### src/rtl/latch_cap_pkg.sv
// Shared types for the latch-capture block: FSM state encoding and synchroniser limits.
package latch_cap_pkg;

    localparam int unsigned MIN_SYNC_STAGES = 2;

    typedef enum logic [1:0] {
        ST_IDLE   = 2'd0,
        ST_OPEN   = 2'd1,
        ST_SETTLE = 2'd2,
        ST_HOLD   = 2'd3
    } cap_state_e;

endpackage

### src/rtl/bit_sync.sv
// Single-bit multi-flop synchroniser with asynchronous active-low reset.
module bit_sync #(
    parameter int unsigned STAGES = 2
) (
    input  logic clk,
    input  logic rst_n,
    input  logic d,
    output logic q
);

    logic [STAGES-1:0] chain;

    always_ff @(posedge clk or negedge rst_n) begin
        if (!rst_n) begin
            chain <= '0;
        end else begin
            chain <= {chain[STAGES-2:0], d};
        end
    end

    assign q = chain[STAGES-1];

endmodule

### src/rtl/latch_capture_sync.sv
// Captures a transparent latch's closed-window value into the clk domain once the
// synchronised enable has closed and settled, then offers it on a valid/ready port.
module latch_capture_sync
    import latch_cap_pkg::*;
#(
    parameter int unsigned WIDTH         = 8,
    parameter int unsigned SYNC_STAGES   = 2,
    parameter int unsigned STABLE_CYCLES = 2,
    parameter int unsigned CNT_W         = 8
) (
    input  logic             clk,
    input  logic             rst_n,
    input  logic             latch_en,
    input  logic [WIDTH-1:0] latch_q,
    output logic [WIDTH-1:0] out_data,
    output logic             out_valid,
    input  logic             out_ready,
    output logic             overrun,
    input  logic             clr_overrun,
    output logic [CNT_W-1:0] capture_count
);

    localparam int unsigned SYNC_N = (SYNC_STAGES < MIN_SYNC_STAGES) ? MIN_SYNC_STAGES : SYNC_STAGES;
    localparam int unsigned SET_W  = (STABLE_CYCLES > 1) ? $clog2(STABLE_CYCLES) : 1;

    cap_state_e       state, state_d;
    logic [SET_W-1:0] settle_q, settle_d;
    logic             en_s, en_prev;
    logic             en_rise, en_fall;
    logic             capture, accept, ovr_set;

    logic [WIDTH-1:0] out_data_d;
    logic             out_valid_d;
    logic             overrun_d;
    logic [CNT_W-1:0] capture_count_d;

    // latch_q is deliberately not synchronised; it is only sampled after close + settle.
    bit_sync #(
        .STAGES (SYNC_N)
    ) u_en_sync (
        .clk   (clk),
        .rst_n (rst_n),
        .d     (latch_en),
        .q     (en_s)
    );

    assign en_rise = en_s & ~en_prev;
    assign en_fall = ~en_s & en_prev;

    // Next-state, capture and handshake decode.
    always_comb begin
        state_d  = state;
        settle_d = settle_q;
        capture  = 1'b0;
        accept   = 1'b0;
        ovr_set  = 1'b0;
        case (state)
            ST_IDLE: begin
                if (en_rise) begin
                    state_d = ST_OPEN;
                end
            end
            ST_OPEN: begin
                if (en_fall) begin
                    state_d  = ST_SETTLE;
                    settle_d = SET_W'(STABLE_CYCLES - 1);
                end
            end
            ST_SETTLE: begin
                if (en_rise) begin
                    state_d = ST_OPEN;
                end else if (settle_q == '0) begin
                    capture = 1'b1;
                    state_d = ST_HOLD;
                end else begin
                    settle_d = settle_q - SET_W'(1);
                end
            end
            ST_HOLD: begin
                if (out_valid && out_ready) begin
                    accept  = 1'b1;
                    state_d = en_s ? ST_OPEN : ST_IDLE;
                end else if (en_rise) begin
                    ovr_set = 1'b1;
                end
            end
            default: begin
                state_d = ST_IDLE;
            end
        endcase
    end

    // Output register next values; overrun set wins over clear.
    always_comb begin
        out_data_d      = out_data;
        out_valid_d     = out_valid;
        overrun_d       = overrun;
        capture_count_d = capture_count;
        if (capture) begin
            out_data_d      = latch_q;
            out_valid_d     = 1'b1;
            capture_count_d = capture_count + CNT_W'(1);
        end else if (accept) begin
            out_valid_d = 1'b0;
        end
        if (ovr_set) begin
            overrun_d = 1'b1;
        end else if (clr_overrun) begin
            overrun_d = 1'b0;
        end
    end

    always_ff @(posedge clk or negedge rst_n) begin
        if (!rst_n) begin
            state         <= ST_IDLE;
            settle_q      <= '0;
            en_prev       <= 1'b0;
            out_data      <= '0;
            out_valid     <= 1'b0;
            overrun       <= 1'b0;
            capture_count <= '0;
        end else begin
            state         <= state_d;
            settle_q      <= settle_d;
            en_prev       <= en_s;
            out_data      <= out_data_d;
            out_valid     <= out_valid_d;
            overrun       <= overrun_d;
            capture_count <= capture_count_d;
        end
    end

endmodule
### config.mk
export PLATFORM = asap7
export DESIGN_NAME = latch_capture_sync
export DESIGN_NICKNAME = d
export VERILOG_FILES = /design/src/rtl/latch_cap_pkg.sv /design/src/rtl/bit_sync.sv /design/src/rtl/latch_capture_sync.sv
export SDC_FILE = /design/constraint.sdc
export NUM_CORES = 1
export LEC_CHECK = 0
export BUFFER_PORTS_ARGS = -buffer_cell BUFx2_ASAP7_75t_R
export CORE_MARGIN = 1
export CORE_UTILIZATION = 53
export CORNER = BC
export DETAILED_ROUTE_END_ITERATION = 6
export PLACE_DENSITY = 0.8
export REMOVE_ABC_BUFFERS = 1
export SKIP_LAST_GASP = 1
export SYNTH_ARGS = -nofsm -noshare
export SYNTH_HDL_FRONTEND = slang
export SYNTH_SLANG_ARGS = --single-unit
### constraint.sdc
# times in ps, capacitances in fF
create_clock -name clk -period 218 [get_ports clk]
set_input_delay 21.8 -clock clk [delete_from_list [all_inputs] [get_ports clk]]
set_output_delay 21.8 -clock clk [all_outputs]
set_load 3 [all_outputs]
### asap7_excerpts/config.mk
# Some lines of asap7/config.mk
# A value set with ?= is a default, which the design's own settings replace.
export DONT_USE_CELLS          = *x1p*_ASAP7* *xp*_ASAP7*
export DONT_USE_CELLS          += SDF* ICG*
export MIN_ROUTING_LAYER       ?= M2
export MIN_CLK_ROUTING_LAYER   ?= M4
export MAX_ROUTING_LAYER       ?= M7
### asap7_excerpts/tech.lef
# Some lines of asap7/lef/asap7_tech_1x_201209.lef
LAYER M2
  TYPE ROUTING ;
  DIRECTION HORIZONTAL ;
  WIDTH 0.018 ;
  PITCH 0.045 0.036 ;
END M2
LAYER M3
  TYPE ROUTING ;
  DIRECTION VERTICAL ;
  PITCH 0.036 ;
  WIDTH 0.018 ;
END M3
LAYER M4
  TYPE ROUTING ;
  DIRECTION HORIZONTAL ;
  PITCH 0.048 ;
  WIDTH 0.024 ;
END M4
LAYER M5
  TYPE ROUTING ;
  DIRECTION VERTICAL ;
  PITCH 0.048 ;
  WIDTH 0.024 ;
END M5
LAYER M6
  TYPE ROUTING ;
  DIRECTION HORIZONTAL ;
  PITCH 0.064 ;
  WIDTH 0.032 ;
END M6
LAYER M7
  TYPE ROUTING ;
  DIRECTION VERTICAL ;
  PITCH 0.064 ;
  WIDTH 0.032 ;
  TYPE ROUTING ;
  DIRECTION VERTICAL ;
END M7
# Some lines of asap7/lef/asap7sc7p5t_28_R_1x_220121a.lef
SITE asap7sc7p5t
  CLASS CORE ;
  SIZE 0.054 BY 0.270 ;
END asap7sc7p5t
### asap7_excerpts/setRC.tcl
# Some lines of asap7/setRC.tcl
# Resistance in kohm and capacitance in fF, per um of wire. Final timing uses extracted values instead.
set_layer_rc -layer M2 -resistance 4.62311E-02 -capacitance 1.84542E-01
set_layer_rc -layer M3 -resistance 3.63251E-02 -capacitance 1.53955E-01
set_layer_rc -layer M4 -resistance 2.03083E-02 -capacitance 1.89434E-01
set_layer_rc -layer M5 -resistance 1.93005E-02 -capacitance 1.71593E-01
set_layer_rc -layer M6 -resistance 1.18619E-02 -capacitance 1.76146E-01
set_layer_rc -layer M7 -resistance 1.25311E-02 -capacitance 1.47030E-01
set_wire_rc -signal -resistance 3.23151E-02 -capacitance 1.73323E-01
set_wire_rc -clock -resistance 5.13971E-02 -capacitance 1.44549E-01
### asap7_excerpts/cells.lib
/* An excerpt, not the whole library; the values are those that the flow read. Cells: for some kinds
   of gate, the type with the most instances after synthesis of the first run. It also covers part
   of the worst setup path after layout of the first run. Some of that path's arcs have their delay
   table, in full. Where several tables fit an arc's edges, the slowest sets its delay; tables that
   set no delay on this path are left out. Units and nominal conditions, the same in each file, are
   given once. Everything else is left out. */
/* asap7/lib/NLDM/asap7sc7p5t_AO_RVT_FF_nldm_211120.lib.gz */
library (asap7sc7p5t_AO_RVT_FF_nldm_211120) {
  delay_model : table_lookup;
  capacitive_load_unit (1,ff);
  leakage_power_unit : "1pW";
  time_unit : "1ps";
  voltage_unit : "1V";
  nom_temperature : 0;
  nom_voltage : 0.77;
  operating_conditions (PVT_0P77V_0C) {
    process : 1;
    temperature : 0;
    voltage : 0.77;
  }
  lu_table_template (delay_template_7x7_x1) {
    variable_1 : input_net_transition;
    variable_2 : total_output_net_capacitance;
  }
  cell (AO211x2_ASAP7_75t_R) {
    area : 0.23328;
    pin (Y) {
      direction : output;
      function : "(A1 * A2) + (B) + (C)";
      timing () {
        related_pin : "B";
        timing_sense : positive_unate;
        timing_type : combinational;
        when : "(A1 * !A2 * !C)";
        cell_rise (delay_template_7x7_x1) {
          index_1 ("5, 10, 20, 40, 80, 160, 320");
          index_2 ("1.44, 2.88, 5.76, 11.52, 23.04, 46.08, 92.16");
          values ( \
            "17.3594, 19.9126, 24.2706, 32.1995, 47.5286, 77.9693, 138.749", \
            "18.7675, 21.3153, 25.663, 33.5975, 48.9304, 79.3774, 140.16", \
            "21.8675, 24.4026, 28.7498, 36.6788, 52.0194, 82.4707, 143.257", \
            "26.898, 29.5232, 33.9031, 41.8965, 57.2103, 87.6898, 148.484", \
            "33.9506, 36.7238, 41.2305, 49.264, 64.7629, 95.1945, 155.995", \
            "43.7911, 46.8395, 51.5808, 59.716, 75.1002, 105.592, 166.576", \
            "57.8653, 61.2941, 66.5592, 75.0326, 90.4952, 120.939, 181.73" \
          );
        }
      }
    }
    pin (A1) {
      direction : input;
      capacitance : 0.99904;
    }
    pin (A2) {
      direction : input;
      capacitance : 0.946684;
    }
    pin (B) {
      direction : input;
      capacitance : 0.903784;
    }
    pin (C) {
      direction : input;
      capacitance : 0.944065;
    }
  }
}
/* asap7/lib/NLDM/asap7sc7p5t_INVBUF_RVT_FF_nldm_220122.lib.gz */
library (asap7sc7p5t_INVBUF_RVT_FF_nldm_211120) {
  lu_table_template (delay_template_7x7_x1) {
    variable_1 : input_net_transition;
    variable_2 : total_output_net_capacitance;
  }
  cell (BUFx3_ASAP7_75t_R) {
    area : 0.08748;
    pin (Y) {
      direction : output;
      function : "A";
      timing () {
        related_pin : "A";
        timing_sense : positive_unate;
        timing_type : combinational;
        cell_rise (delay_template_7x7_x1) {
          index_1 ("5, 10, 20, 40, 80, 160, 320");
          index_2 ("1.44, 2.88, 5.76, 11.52, 23.04, 46.08, 92.16");
          values ( \
            "11.5991, 13.2707, 16.1685, 21.4832, 31.7658, 52.1587, 92.8633", \
            "13.1278, 14.7776, 17.6644, 22.9715, 33.2555, 53.6453, 94.3518", \
            "15.8255, 17.495, 20.3944, 25.6585, 35.9459, 56.3511, 97.0527", \
            "19.397, 21.1285, 24.0605, 29.4169, 39.6587, 60.0748, 100.767", \
            "24.01, 25.8579, 28.8689, 34.2457, 44.549, 64.9698, 105.804", \
            "29.7434, 31.8028, 35.0564, 40.4207, 50.6544, 71.1613, 111.883", \
            "36.184, 38.5544, 42.1955, 48.0169, 58.3653, 78.6883, 119.356" \
          );
        }
      }
    }
    pin (A) {
      direction : input;
      capacitance : 0.693513;
    }
  }
  cell (INVx1_ASAP7_75t_R) {
    area : 0.04374;
    leakage_power () {
      value : 32.6162;
    }
    pin (Y) {
      direction : output;
      function : "!A";
    }
    pin (A) {
      direction : input;
      capacitance : 0.683716;
    }
  }
}
/* asap7/lib/NLDM/asap7sc7p5t_OA_RVT_FF_nldm_211120.lib.gz */
library (asap7sc7p5t_OA_RVT_FF_nldm_211120) {
  cell (OA21x2_ASAP7_75t_R) {
    area : 0.10206;
    leakage_power () {
      value : 118.393;
    }
    pin (Y) {
      direction : output;
      function : "(A1 * B) + (A2 * B)";
    }
    pin (A1) {
      direction : input;
      capacitance : 0.618357;
    }
    pin (A2) {
      direction : input;
      capacitance : 0.64849;
    }
    pin (B) {
      direction : input;
      capacitance : 0.636321;
    }
  }
}
/* asap7/lib/NLDM/asap7sc7p5t_SIMPLE_RVT_FF_nldm_211120.lib.gz */
library (asap7sc7p5t_SIMPLE_RVT_FF_nldm_250407) {
  cell (NAND2x1_ASAP7_75t_R) {
    area : 0.08748;
    cell_leakage_power : 73.0228;
    leakage_power () {
      value : 73.0228;
    }
    pin (Y) {
      direction : output;
      function : "(!A) + (!B)";
    }
    pin (A) {
      direction : input;
      capacitance : 1.07898;
    }
    pin (B) {
      direction : input;
      capacitance : 1.08055;
    }
  }
  cell (XNOR2x1_ASAP7_75t_R) {
    area : 0.17496;
    cell_leakage_power : 147.466;
    leakage_power () {
      value : 147.466;
    }
    pin (Y) {
      direction : output;
      function : "(A * B) + (!A * !B)";
    }
    pin (A) {
      direction : input;
      capacitance : 1.68122;
    }
    pin (B) {
      direction : input;
      capacitance : 1.69924;
    }
  }
}
/* asap7/lib/NLDM/asap7sc7p5t_SEQ_RVT_FF_nldm_220123.lib */
library (asap7sc7p5t_SEQ_RVT_FF_nldm_220123) {
  cell (DFFASRHQNx1_ASAP7_75t_R) {
    area : 0.37908;
    leakage_power () {
      value : 190.671;
    }
    pin (QN) {
      direction : output;
      function : "IQN";
    }
    pin (CLK) {
      direction : input;
      capacitance : 0.503152;
    }
    pin (D) {
      direction : input;
      capacitance : 0.623429;
    }
    pin (RESETN) {
      direction : input;
      capacitance : 0.802909;
    }
    pin (SETN) {
      direction : input;
      capacitance : 1.16446;
    }
    ff (IQN,IQNN) {
      clear : "!SETN";
      clocked_on : "CLK";
      next_state : "!D";
      preset : "!RESETN";
    }
  }
}
## After elaboration in Yosys (flattened, before gate mapping)

Index checks and enable logic that the tools add are counted.

- Word-level logic and storage cells: 52
- Output and inout bits: 18
- Register bits after elaboration: 24
- Input port bits: 13

- Eq/ne operators: 8
- $add $sub $neg: 2
- Mux-type cells: 23
- Bitwise logic cells: 4
- Reductions and logical operators: 7

Operator list:

| cell | count |
|---|---|
| 2-to-1 mux 1 bit | 16 |
| 2-to-1 mux 2 bit | 5 |
| adder 8 x 1 -> 8 bit (second input constant) | 1 |
| != test 2 bit (second input constant) | 4 |
| case mux 2 bit (4 select lines) | 1 |
| nonzero test 2 bit | 3 |
| == test 2 bit (second input constant) | 2 |
| AND reduction 4 bit | 1 |
| != test 3 bit (second input constant) | 1 |
| AND reduction 3 bit | 1 |
| AND 1 bit | 2 |
| == test 2 x 1 -> 1 bit (second input constant) | 1 |
| zero test 2 bit | 1 |
| NOT 1 bit | 2 |
| case mux 1 bit (2 select lines) | 1 |
| logical AND 1 bit | 1 |
| subtractor 1 bit (second input constant) | 1 |

## Depth between registers and ports, before layout

Gate-level depths: netlist of the first run.

- Depth after elaboration: 6
- Depth in mapped cells: 5
- Gate-level depth less buffers: 4

## Modules after synthesis

Synthesis of the first run repeated with hierarchy kept, for this count alone.

- Cell total of the unflattened synthesis: 106
- Area total of the unflattened synthesis: 16.621 sq um

By module, submodules not included:

| module | area an instance (sq um) | cells each | times used | sequential area each (sq um) |
|---|---|---|---|---|
| latch_capture_sync | 15.674 | 101 | 1 | 8.340 |
| bit_sync | 0.948 | 5 | 1 | 0.758 |

## Worst setup path after synthesis of the first run

Ideal clock, no wire load.

- Path type: reg2reg
- Start point: register state[0]
- End point: register capture_count[0]
- Cell stages (with the launch flop): 6
- Library setup time: 15.4 ps
- Arrival: 144.5 ps
- Setup slack: 58.1 ps
- Data required time: 202.6 ps
- Clock period less this slack: 159.9 ps
- Cell sequence: DFFASRHQNx1 -> NAND2x2 -> AO211x2 -> BUFx6f -> BUFx12f -> XNOR2x1

- Cells in the longest elaborated chain, start to end: 2

RTL lines:

| what | RTL line | text |
|---|---|---|
| from (decl) | latch_capture_sync.sv:26 | `cap_state_e state, state_d;` |
| from (signal assigned) | latch_capture_sync.sv:123 | `state <= state_d;` |
| == test 2 bit | latch_capture_sync.sv:57 | `case (state)` |
| 2-to-1 mux 1 bit | latch_capture_sync.sv:57 |  |
| to (signal assigned) | latch_capture_sync.sv:129 | `capture_count <= capture_count_d;` |
| to (decl) | latch_capture_sync.sv:20 | `output logic [CNT_W-1:0] capture_count` |

Every way passes these cells.
A chain may end at the register's enable or synchronous reset.

## Worst setup path after layout of the first run

- Start point: register state[0]
- End point: register out_data[2]

- Cells in the longest elaborated chain, start to end: 2

RTL lines:

| what | RTL line | text |
|---|---|---|
| == test 2 bit | latch_capture_sync.sv:57 |  |
| 2-to-1 mux 1 bit | latch_capture_sync.sv:57 |  |
| to (signal assigned) | latch_capture_sync.sv:126 | `out_data <= out_data_d;` |
| to (decl) | latch_capture_sync.sv:15 | `output logic [WIDTH-1:0] out_data,` |

Every way passes these cells.

## Cells and area after synthesis of the first run, for the excerpt's cell types

Instances and area:

| library cell | count | area (sq um) |
|---|---|---|
| DFFASRHQNx1 | 24 | 9.098 |
| INVx1 | 23 | 1.006 |
| OA21x2 | 11 | 1.123 |
| NAND2x1 | 8 | 0.700 |
| XNOR2x1 | 5 | 0.875 |
| AO211x2 | 1 | 0.233 |
| other types (19) | 33 | 3.718 |
| total | 105 | 16.752 |

## Worst setup path after layout of the first run, arc by arc

Extracted parasitics: loads include the wires, and delays are computed at the effective capacitance, not at the whole load.

- Path type: reg2reg
- Clock arrival at the launching flip-flop: 34.6 ps

Arc by arc:

| library cell | pins | edge in and out | wire delay to the input (ps) | slew at the input (ps) | fanout | load (fF) | cell delay (ps) | output arrival (ps) |
|---|---|---|---|---|---|---|---|---|
| DFFASRHQNx1 | CLK -> QN | rise -> fall | 0.0 | 26.5 | 5 | 5.02 | 59.5 | 94.0 |
| NAND2x2 | A -> Y | fall -> rise | 0.3 | 38.9 | 2 | 2.19 | 17.7 | 112.1 |
| AO211x2 | B -> Y | rise -> rise | 0.2 | 18.7 | 11 | 9.85 | 32.9 | 145.2 |
| BUFx3 | A -> Y | rise -> rise | 0.6 | 36.7 | 15 | 14.84 | 30.7 | 176.4 |
| OA21x2 | A2 -> Y | rise -> rise | 2.5 | 35.8 | 1 | 0.80 | 21.1 | 200.0 |

- Arrival: 200.1 ps
- Data required time: 240.9 ps
- Setup slack: 40.8 ps

==> impl_results.md, run 1 <==
- Worst r2r src: state[0]
- Simple-Gate Fraction of Synth Area: 13.6%
- Power per cell area: 26600 nW/um2
- Die height: 7.62 um
- Post-Synthesis Cells: 105
- Max Cap Viol: 0
- RSZ-0062 raised after global routing: false
- Post-CTS Resized: 0
- Final Hold Vio Count: 0
- GP Congestion: between 0.5 and 0.6
- Worst Path Arrival: 200 ps
- Worst setup SP type: register
- Worst-Margin Slew: 78.7 ps
- Share of the yosys chip area belonging to registers: between 50% and 60%
- Peak supply drop: between 0.01 and 0.015 V
- CTS root buf: BUFx2
- First-pass GRT wire length: roughly 460 um
- Total Nets Final: 185
- GRT Total Usage: 6.20%
- Area contributors post-synth: DFFASRHQNx1, OA21x2, INVx1
- Antenna diode instance count: 0
- Status: completed
- Num rows: 20
- Boundary Pins: 31
- M2 WL: 92 um
- Clk slew on worst S/H paths: 27 ps
- Largest area contributor in the netlist: DFFASRHQNx1
- DRC viols: 0
- Via count: 1076
- Vias in the first global route: 1084
- Worst EP required: 241 ps
- Ys Warns: 1
- Placed cell count: 195
- Pre-CTS WS: around 46 ps
- Leak: 0.00937 uW
- Vias per cell: 5.12
- FF-to-FF End: out_data[2]
- Core area: 30.0 um2
- Mapped cell area: 16.8 um2
- Pins Over Slew Limit: 0
- Clk sink count: 24
- Netlist cell types: 25
- DR WL M4: 29 um
- DR WL M3: 134 um
- Clk buf depth: 2
- Power, Total: 574 uW
- Setup TNS: 0 ps
- Syn Area/Cell: 0.160 um2
- Global route overflow: 0
- FF+latch count, synth: 24
- R2R depth: 4
- Critical path class: register to register
- Largest family of logic cells by synthesized area: simple AND/OR/NAND/NOR gates
- Layout fillers: around 160
- H-Tree Depth: 1
- Largest net degree at the start of global routing: 25
- Post-synthesis compound-gate area fraction: 13.5%
- F_max: 5640 MHz
- Final min period: 177 ps
- Worst skew pair latency: 35 ps
- Top-area cell type share of the netlist area: 54.3%
- CTS tree: done
- Post-DRT Antenna Nets: 0
- Iter 0 DRT Violations: 11
- Top FF cell, synth: DFFASRHQNx1
- Detailed placement HPWL: 212 um
- Slew headroom: 75.4%
- Worst Hold Class: primary input to async pin
- Die Wd: 7.62 um
- Crit path capture type: register
- Worst reg2reg setup slack: 41 ps
- Routed WL: 271 um
- Non-Filler Instances: 210
- Tcrit/Tclk final: 81.3%
- Avg WL per Cell: around 1.3 um
- Largest fanout on the critical path: 15
- Area delta synth->final: 29.0%
- Share of cells above drive strength 1: 38.2%
- Synth async-reset ratio: 100%
- Detailed Routing Iterations Pass 1: 3
- Initial Util: 55.8%
- Adder-cell share of the synthesized area: 0%
- Die area: 58.1 um2
- Input/output buffers: 30
- CTS Buf Count: 3
- Setup Skew: ~2.7 ps
- Final setup fails: 0
- Worst setup margin: 40.8 ps
- Post-synthesis xor/xnor area fraction: ~7.1%
## where the power goes
group	switching, uW	internal (uW)	total [uW]
logic	125	128	253
clock network	46.1	18.9	65.1
registers	51.0	205	256
total	222	352	574
## worst max-delay path by stage
stage / startpoint / to / slack, ps
after global routing: state[0] / out_data[2] / 36
after floorplan: state[0] / capture_count[4] / 39
final: state[0] / out_data[2] / 41
after detailed placement: state[0] / out_data[3] / 46
after global placement: state[0] / out_data[3] / 49
after CTS: state[0] / out_data[7] / 42
## per-layer routing
metal / global-route usage (%) / up-vias / part of all wire, %
M1: - / 426 / -
M2: 12.1 / 566 / 34
M3: 12.6 / 67 / 49
M4: 2.83 / 17 / 11
M5: 3.10 / 0 / 5.9
M6: 0 / 0 / 0
M7: 0 / - / 0
## layout by cell type (no fill, tap or decap), types with 3 or more instances in the layout
master       synthesis  routed
NAND2x1              8       8
OA21x2              11      11
BUFx2                1      45
OR3x1                4       4
XNOR2x1              5       5
TIEHIx1              1      24
DFFASRHQNx1         24      24
INVx1               23      23
OR4x1                4       4
OAI21x1              3       3
## worst max-delay path, stage by stage, from the launching register on
cell         delay (ps)
DFFASRHQNx1          59
NAND2x2              18
AO211x2              33
BUFx3                31
OA21x2               21
## synth_stat cells, types with 2 or more instances
cell type,n
OR3x1,4
OR4x1,4
OA21x2,11
NAND2x1,8
XNOR2x1,5
BUFx6f,3
OR5x1,2
XNOR2x2,2
INVx1,23
DFFASRHQNx1,24
OAI21x1,3
AND3x1,2
AO21x1,2
## kinds of logic (layout without fill, tap and decap cells)
group / Yosys count / in the layout
compound gates: 20 / 20
other cells: 1 / 24
simple gates: 24 / 24
xor+xnor: 7 / 7
buf+inv: 29 / 71
flops: 24 / 24
## through the flow
stage	utilization [%]	instance area, um2	hold slack, ps
after CTS	71.9	21.6	5.86
after detailed placement	68.3	20.5	23.0
after floorplan	-	17.0	4.90
after global routing	71.9	21.6	4.00
after global placement	68.3	20.5	22.9
final	71.9	21.6	3.19
## cell type report
cell class / count / area (um2) / area share (%)
sequential: 24 / 9.10 / 42.1
timing repair buffer: 44 / 3.24 / 15.0
clock buffer: 3 / 0.219 / 1.01
multi-input combinational: 51 / 5.73 / 26.5
inverter: 24 / 1.11 / 5.13
tie: 24 / 1.05 / 4.86
tap: 40 / 1.17 / 5.40
## sequential cells by signal, summed over array words and instances, names as in the netlist
register         count
capture_count        8
out_data             8
state                2
u_en_sync.chain      2
en_prev              1
out_valid            1
overrun              1
settle_q             1
## timing repair
| item | CTS | global route |
|---|---|---|
| hold buffers | 12 | 0 |
| setup buffers | 0 | 0 |
| endpoints found under the hold margin | 34 | 0 |
No activity file was read; power rests on OpenSTA's default activity.
==> inputs of run 2 (changes only) <==
Settings changed: ABC_AREA set to 1, CORE_ASPECT_RATIO set to 2, CORE_UTILIZATION 53 to 49, PLACE_DENSITY 0.8 to 0.77.
Clock period 218 ps to 150 ps, I/O delays scaled along.
==> impl_results.md, run 2 <==
- Total Nets Final: 238
- Leak: between 0.01 and 0.015 uW
- Share of the yosys chip area belonging to registers: 49.9%
- Iter 0 DRT Violations: 12
- Ys Warns: 1
- Share of cells above drive strength 1: 41.7%
- Critical path class: register to register
- Post-synth top cells: INVx1, DFFASRHQNx1, NOR2x1
- Worst setup margin: -3.12 ps
- Mapped cell area: roughly 18 um2
- Area of placed instances: 24.5 um2
- Syn Area/Cell: between 0.1 and 0.15 um2
- Failing checks: setup timing
- Final min period: 153 ps
- Synth async-reset ratio: 100%
- Area delta synth->final: 47.7%
- Clk slew on worst S/H paths: 28 ps
- Pins Over Slew Limit: 0
- CTS tree: done
- Setup TNS: -6.55 ps
- Delay of the slowest critical-path stage: 47 ps
- Adder-cell share of the synthesized area: 0%
- Pre-CTS WS: -2.32 ps
- Core Util, Final: 75.4%
- Num rows: 31
- Routed WL: 347 um
- Post-synthesis xor/xnor area fraction: 2.72%
- Area of the multi-input gates: about 7.5 um2
- Worst Path Buf+Inv: 2
- Sequential cell area: approximately 9.1 um2
- Critical path's top delay family: simple AND/OR/NAND/NOR gates
- Peak supply drop: 0.0107 V
- FF+latch count, synth: 24
- RSZ-0062 raised after global routing: true
- CTS Buf Count: 3
- Most Frequent Cell on Critical Path: NOR2x2
- Die height: about 11 um
- Area contributors post-synth: DFFASRHQNx1, NOR2x1, NAND2x1
- Worst Hold Class: primary input to register
- Top sig layer: M5
- Post-synthesis compound-gate area fraction: 13.7%
- GRT Total Usage: 6.63%
- Worst skew pair latency: 35 ps
- Die Wd: 6.31 um
- Max Cap Viol: 0
- Antenna diode instance count: 0
- Commonest non-fill, non-tap cells in the layout: BUFx2, INVx1, DFFASRHQNx1, TIEHIx1, BUFx3
- Commonest non-fill, non-tap cell in the layout: BUFx2
- Worst Path Arrival: ~180 ps
- DR WL M4: ~27 um
- Final setup fails: 5
- Placed cell count: 257
- DRC viols: 0
- Boundary Pins: 31
- Tcrit/Tclk final: 102%
- Detailed Routing Iterations Pass 1: 3
- Crit path cell chain: BUFx3, INVx4, AOI21x1, NAND2x2, NOR2x2, AND2x4, NOR2x2
- Vias in the first global route: 1411
- Detailed placement HPWL: about 270 um
- Simple-Gate Fraction of Synth Area: 24.6%
- DR WL M3: 201 um
- Initial Util: 51.0%
- Non-Filler Instances: 285
- First-pass GRT wire length: between 500 and 600 um
- Power per cell area: 40900 nW/um2
- CTS root buf: BUFx2
- Top FF cell, synth: DFFASRHQNx1
- Largest net degree at the start of global routing: 15
- Worst setup SP type: register
- Largest registers: capture_count: 8 flops, out_data: 8 flops
- GP Congestion: 0.548
- Final Hold Vio Count: 0
- CP max-delay cell: DFFASRHQNx1
- Largest fanout on the critical path: 5
- Setup Skew: ~2.4 ps
- Status: complete, but fails checks
- Slew headroom: 85.3%
- Largest family of logic cells by synthesized area: simple AND/OR/NAND/NOR gates
- Worst-Margin Slew: 47.1 ps
- Via count: 1348
- Netlist cell types: 23
- Layout fillers: approximately 180
- Top-count cell post-synth: INVx1
- H-Tree Depth: 1
- Top-area cell type share of the netlist area: 49.9%
- Core area: between 30 and 40 um2
- Input/output buffers: 30
- Vias per cell: 4.73
- Post-DRT Antenna Nets: 0
- Crit path capture type: register
- Post-route design area: roughly 27 um2
- Avg WL per Cell: 1.22 um
- Worst EP required: 173 ps
- M2 WL: 106 um
- Die area: 67.1 um2
- Global route overflow: 0
- Clk sink count: 24
- Clk buf depth: 2
- F_max: 6530 MHz
- Largest area contributor in the netlist: DFFASRHQNx1
- Post-Synthesis Cells: 127
[run 2: changes by cell type after synthesis, moves of 3 or more]
cell and change:
INVx1 +4, NAND2x1 +6, NOR3x1 +3, OA21x2 -10, XNOR2x1 -5, NOR2x2 +3
AO21x1 +10, OR3x1 -4, OR4x1 -4, NOR2x1 +16, AOI21x1 +3
[run 2: final timing paths]
kind                                          from                 end  slack, ps  cells after the start
worst max register to register  u_en_sync.chain[1]    capture_count[6]         -3                      7
worst min-delay path                    latch_q[5]         out_data[5]          1                      3
min in group asynchronous                    rst_n           out_valid          3                      3
worst max-delay path            u_en_sync.chain[1]    capture_count[6]         -3                      7
max in group asynchronous                    rst_n         out_data[3]        103                      4
worst min register to register  u_en_sync.chain[0]  u_en_sync.chain[1]         32                      1
[run 2: worst min-delay path: cells and delay by family]
family	cells	cell delay, ps
AO/OA/AOI/OAI	1	14
buffers and inverters	2	22
[run 2: layer usage]
| metal | up-vias | GRT usage, % |
|---|---|---|
| M5 | 0 | 2.18 |
| M1 | 543 | - |
| M4 | 16 | 2.21 |
| M3 | 62 | 15.9 |
| M6 | 0 | 0 |
| M7 | - | 0 |
| M2 | 727 | 11.6 |
[run 2: what timing repair did]
action	CTS	global route
gates cloned	0	1
hold buffers	18	0
hold endpoints to repair	35	0
setup buffers	2	4
pin swaps	3	9
setup endpoints to repair	8	13
gates resized for setup	2	6
[run 2: power breakdown]
group | internal (uW) | total, uW | switching (uW)
registers | 315 | 375 | 60.7
clock network | 27.5 | 95.3 | 67.8
logic | 300 | 631 | 332
total | 642 | 1100 | 460
[run 2: kinds of logic after synthesis]
group	count (synthesis)
xor gates and xnor gates	3
AOI/OAI and AO/OA	24
other	1
DFF	24
buffers and inverters	32
and+or+nand+nor	43
[run 2: cell type report]
class | count | area share [%]
timing repair buffer | 72 | 21.6
clock buffer | 3 | 0.813
sequential | 24 | 33.8
tie | 24 | 3.90
inverter | 30 | 5.25
tap | 62 | 6.72
multi-input combinational | 70 | 28.0
[run 2: per-stage QoR]
stage / total power, uW / hold WS (ps)
final: 1100 / 1.16
after global placement: 945 / 16.1
after floorplan: 766 / -1.90
after global routing: 1140 / -0.0822
after detailed placement: 956 / 16.4
after CTS: 1080 / 0.873
==> inputs of run 3 (changes only) <==
Settings changed: CORE_UTILIZATION 49 to 46, PLACE_DENSITY 0.77 to 0.73.
==> impl_results.md, run 3 (synthesis results as in run 2) <==
- Status: complete, but fails checks
- Failing checks: setup timing
- Largest fanout on the critical path: 5
- Post-route design area: around 28 um2
- H-Tree Depth: 1
- Crit path capture type: register
- Largest registers: capture_count: 8 flops, out_data: 8 flops
- Slew headroom: 81.9%
- Vias per cell: 4.63
- Die height: roughly 11 um
- Detailed Routing Iterations Pass 1: 2
- CTS tree: done
- Final min period: 151 ps
- Global route overflow: 0
- Routed WL: 348 um
- Worst skew pair latency: 36 ps
- Worst EP required: approximately 180 ps
- F_max: 6630 MHz
- Commonest non-fill, non-tap cell in the layout: BUFx2
- CTS Buf Count: 3
- Detailed placement HPWL: between 200 and 300 um
- DRC viols: 0
- Setup Skew: 3.63 ps
- Boundary Pins: 31
- Initial Util: 48.2%
- Total Nets Final: approximately 250
- Worst-Margin Slew: 57.9 ps
- Critical path class: register to register
- Largest net degree at the start of global routing: 19
- Commonest non-fill, non-tap cells in the layout: BUFx2, INVx1, DFFASRHQNx1, TIEHIx1, BUFx3
- Leak: 0.0137 uW
- Post-DRT Antenna Nets: 0
- Final Hold Vio Count: 0
- Area delta synth->final: 54.0%
- Worst setup margin: -0.743 ps
- Share of cells above drive strength 1: 45.9%
- RSZ-0062 raised after global routing: true
- Area of placed instances: 24.7 um2
- GRT Total Usage: about 6.3%
- Input/output buffers: 30
- Num rows: 32
- CTS root buf: BUFx2
- Vias in the first global route: 1435
- Max Cap Viol: 0
- Pre-CTS WS: -0.437 ps
- Worst setup SP type: register
- Setup TNS: -0.866 ps
- Die area: between 70 and 80 um2
- Power per cell area: 41500 nW/um2
- Core area: 37.8 um2
- Clk sink count: 24
- Avg WL per Cell: 1.18 um
- Peak supply drop: 0.0100 V
- Clk slew on worst S/H paths: 30 ps
- Pins Over Slew Limit: 0
- Die Wd: between 6 and 7 um
- Antenna diode instance count: 0
- Tcrit/Tclk final: 100%
- First-pass GRT wire length: slightly below 600 um
- Via count: 1367
- Worst Path Arrival: 176 ps
- GP Congestion: 0.530
- Worst Hold Class: primary input to register
- Non-Filler Instances: 295
- Clk buf depth: 2
- Final setup fails: 2
- Worst hold slack: 0.356 ps
- Placed cell count: 260
- Iter 0 DRT Violations: 12
run 3: cell count changes in the layout (fill, tap and decap cells not counted):
cell	before	now
BUFx2	51	56
BUFx3	20	21
BUFx4f	1	0
BUFx6f	3	5
BUFx8	0	1
NOR2x1	16	11
NOR2x2	4	9
run 3: repair_timing:
item	4_1_cts	5_1_grt
pin swaps	4	5
hold buffers	20	4
gates resized for setup	4	10
hold endpoints to repair	35	4
setup endpoints to repair	15	14
setup buffers	4	3
run 3: final cells by class:
class                           count  area [um2]
Inverter                           30        1.41
Sequential cell                    24        9.10
Tap cell                           64        1.87
Tie cell                           24        1.05
Timing Repair Buffer               79        6.43
Clock buffer                        4       0.394
Multi-Input combinational cell     70        7.81
Fill cell                         206        9.72
run 3: path summary, 6_finish.rpt:
| check | slack (ps) | cells after the start | endpoint | from |
|---|---|---|---|---|
| max | -0.7 | 7 | capture_count[4] | u_en_sync.chain[1] |
| min | 0.4 | 3 | out_data[2] | latch_q[2] |
| max reg2reg | -0.7 | 7 | capture_count[4] | u_en_sync.chain[1] |
| min reg2reg | 33 | 1 | u_en_sync.chain[1] | u_en_sync.chain[0] |
| max in group asynchronous | 94 | 5 | state[1] | rst_n |
| min in group asynchronous | 6 | 4 | out_data[6] | rst_n |
run 3: routing by layer:
metal | wire, um | up-vias | GRT usage (%)
M6 | 0 | 0 | 0
M5 | 12 | 0 | 2.36
M7 | 0 | - | 0
M2 | 102 | 724 | 10.5
M4 | 33 | 13 | 2.27
M3 | 199 | 71 | 15.0
M1 | - | 559 | -
run 3: critical path, cell delays in order (launching register included):
cell and delay, ps:
DFFASRHQNx1 47, BUFx3 18, INVx4 5, AOI21x1 14
NAND2x2 12, NOR2x2 15, BUFx6f 15, XOR2x1 13
run 3: metrics by stage:
stage                     power, uW  util, %
final                          1170     74.3
after global routing           1210     74.3
after CTS                      1120     71.6
after detailed placement        965     65.3
after global placement          954     65.3
after floorplan                 766        -
run 3: power by group:
| part | total (uW) | internal, uW | switching [uW] |
|---|---|---|---|
| clock | 130 | 57.5 | 72.3 |
| combinational | 649 | 315 | 334 |
| sequential | 386 | 315 | 71.4 |
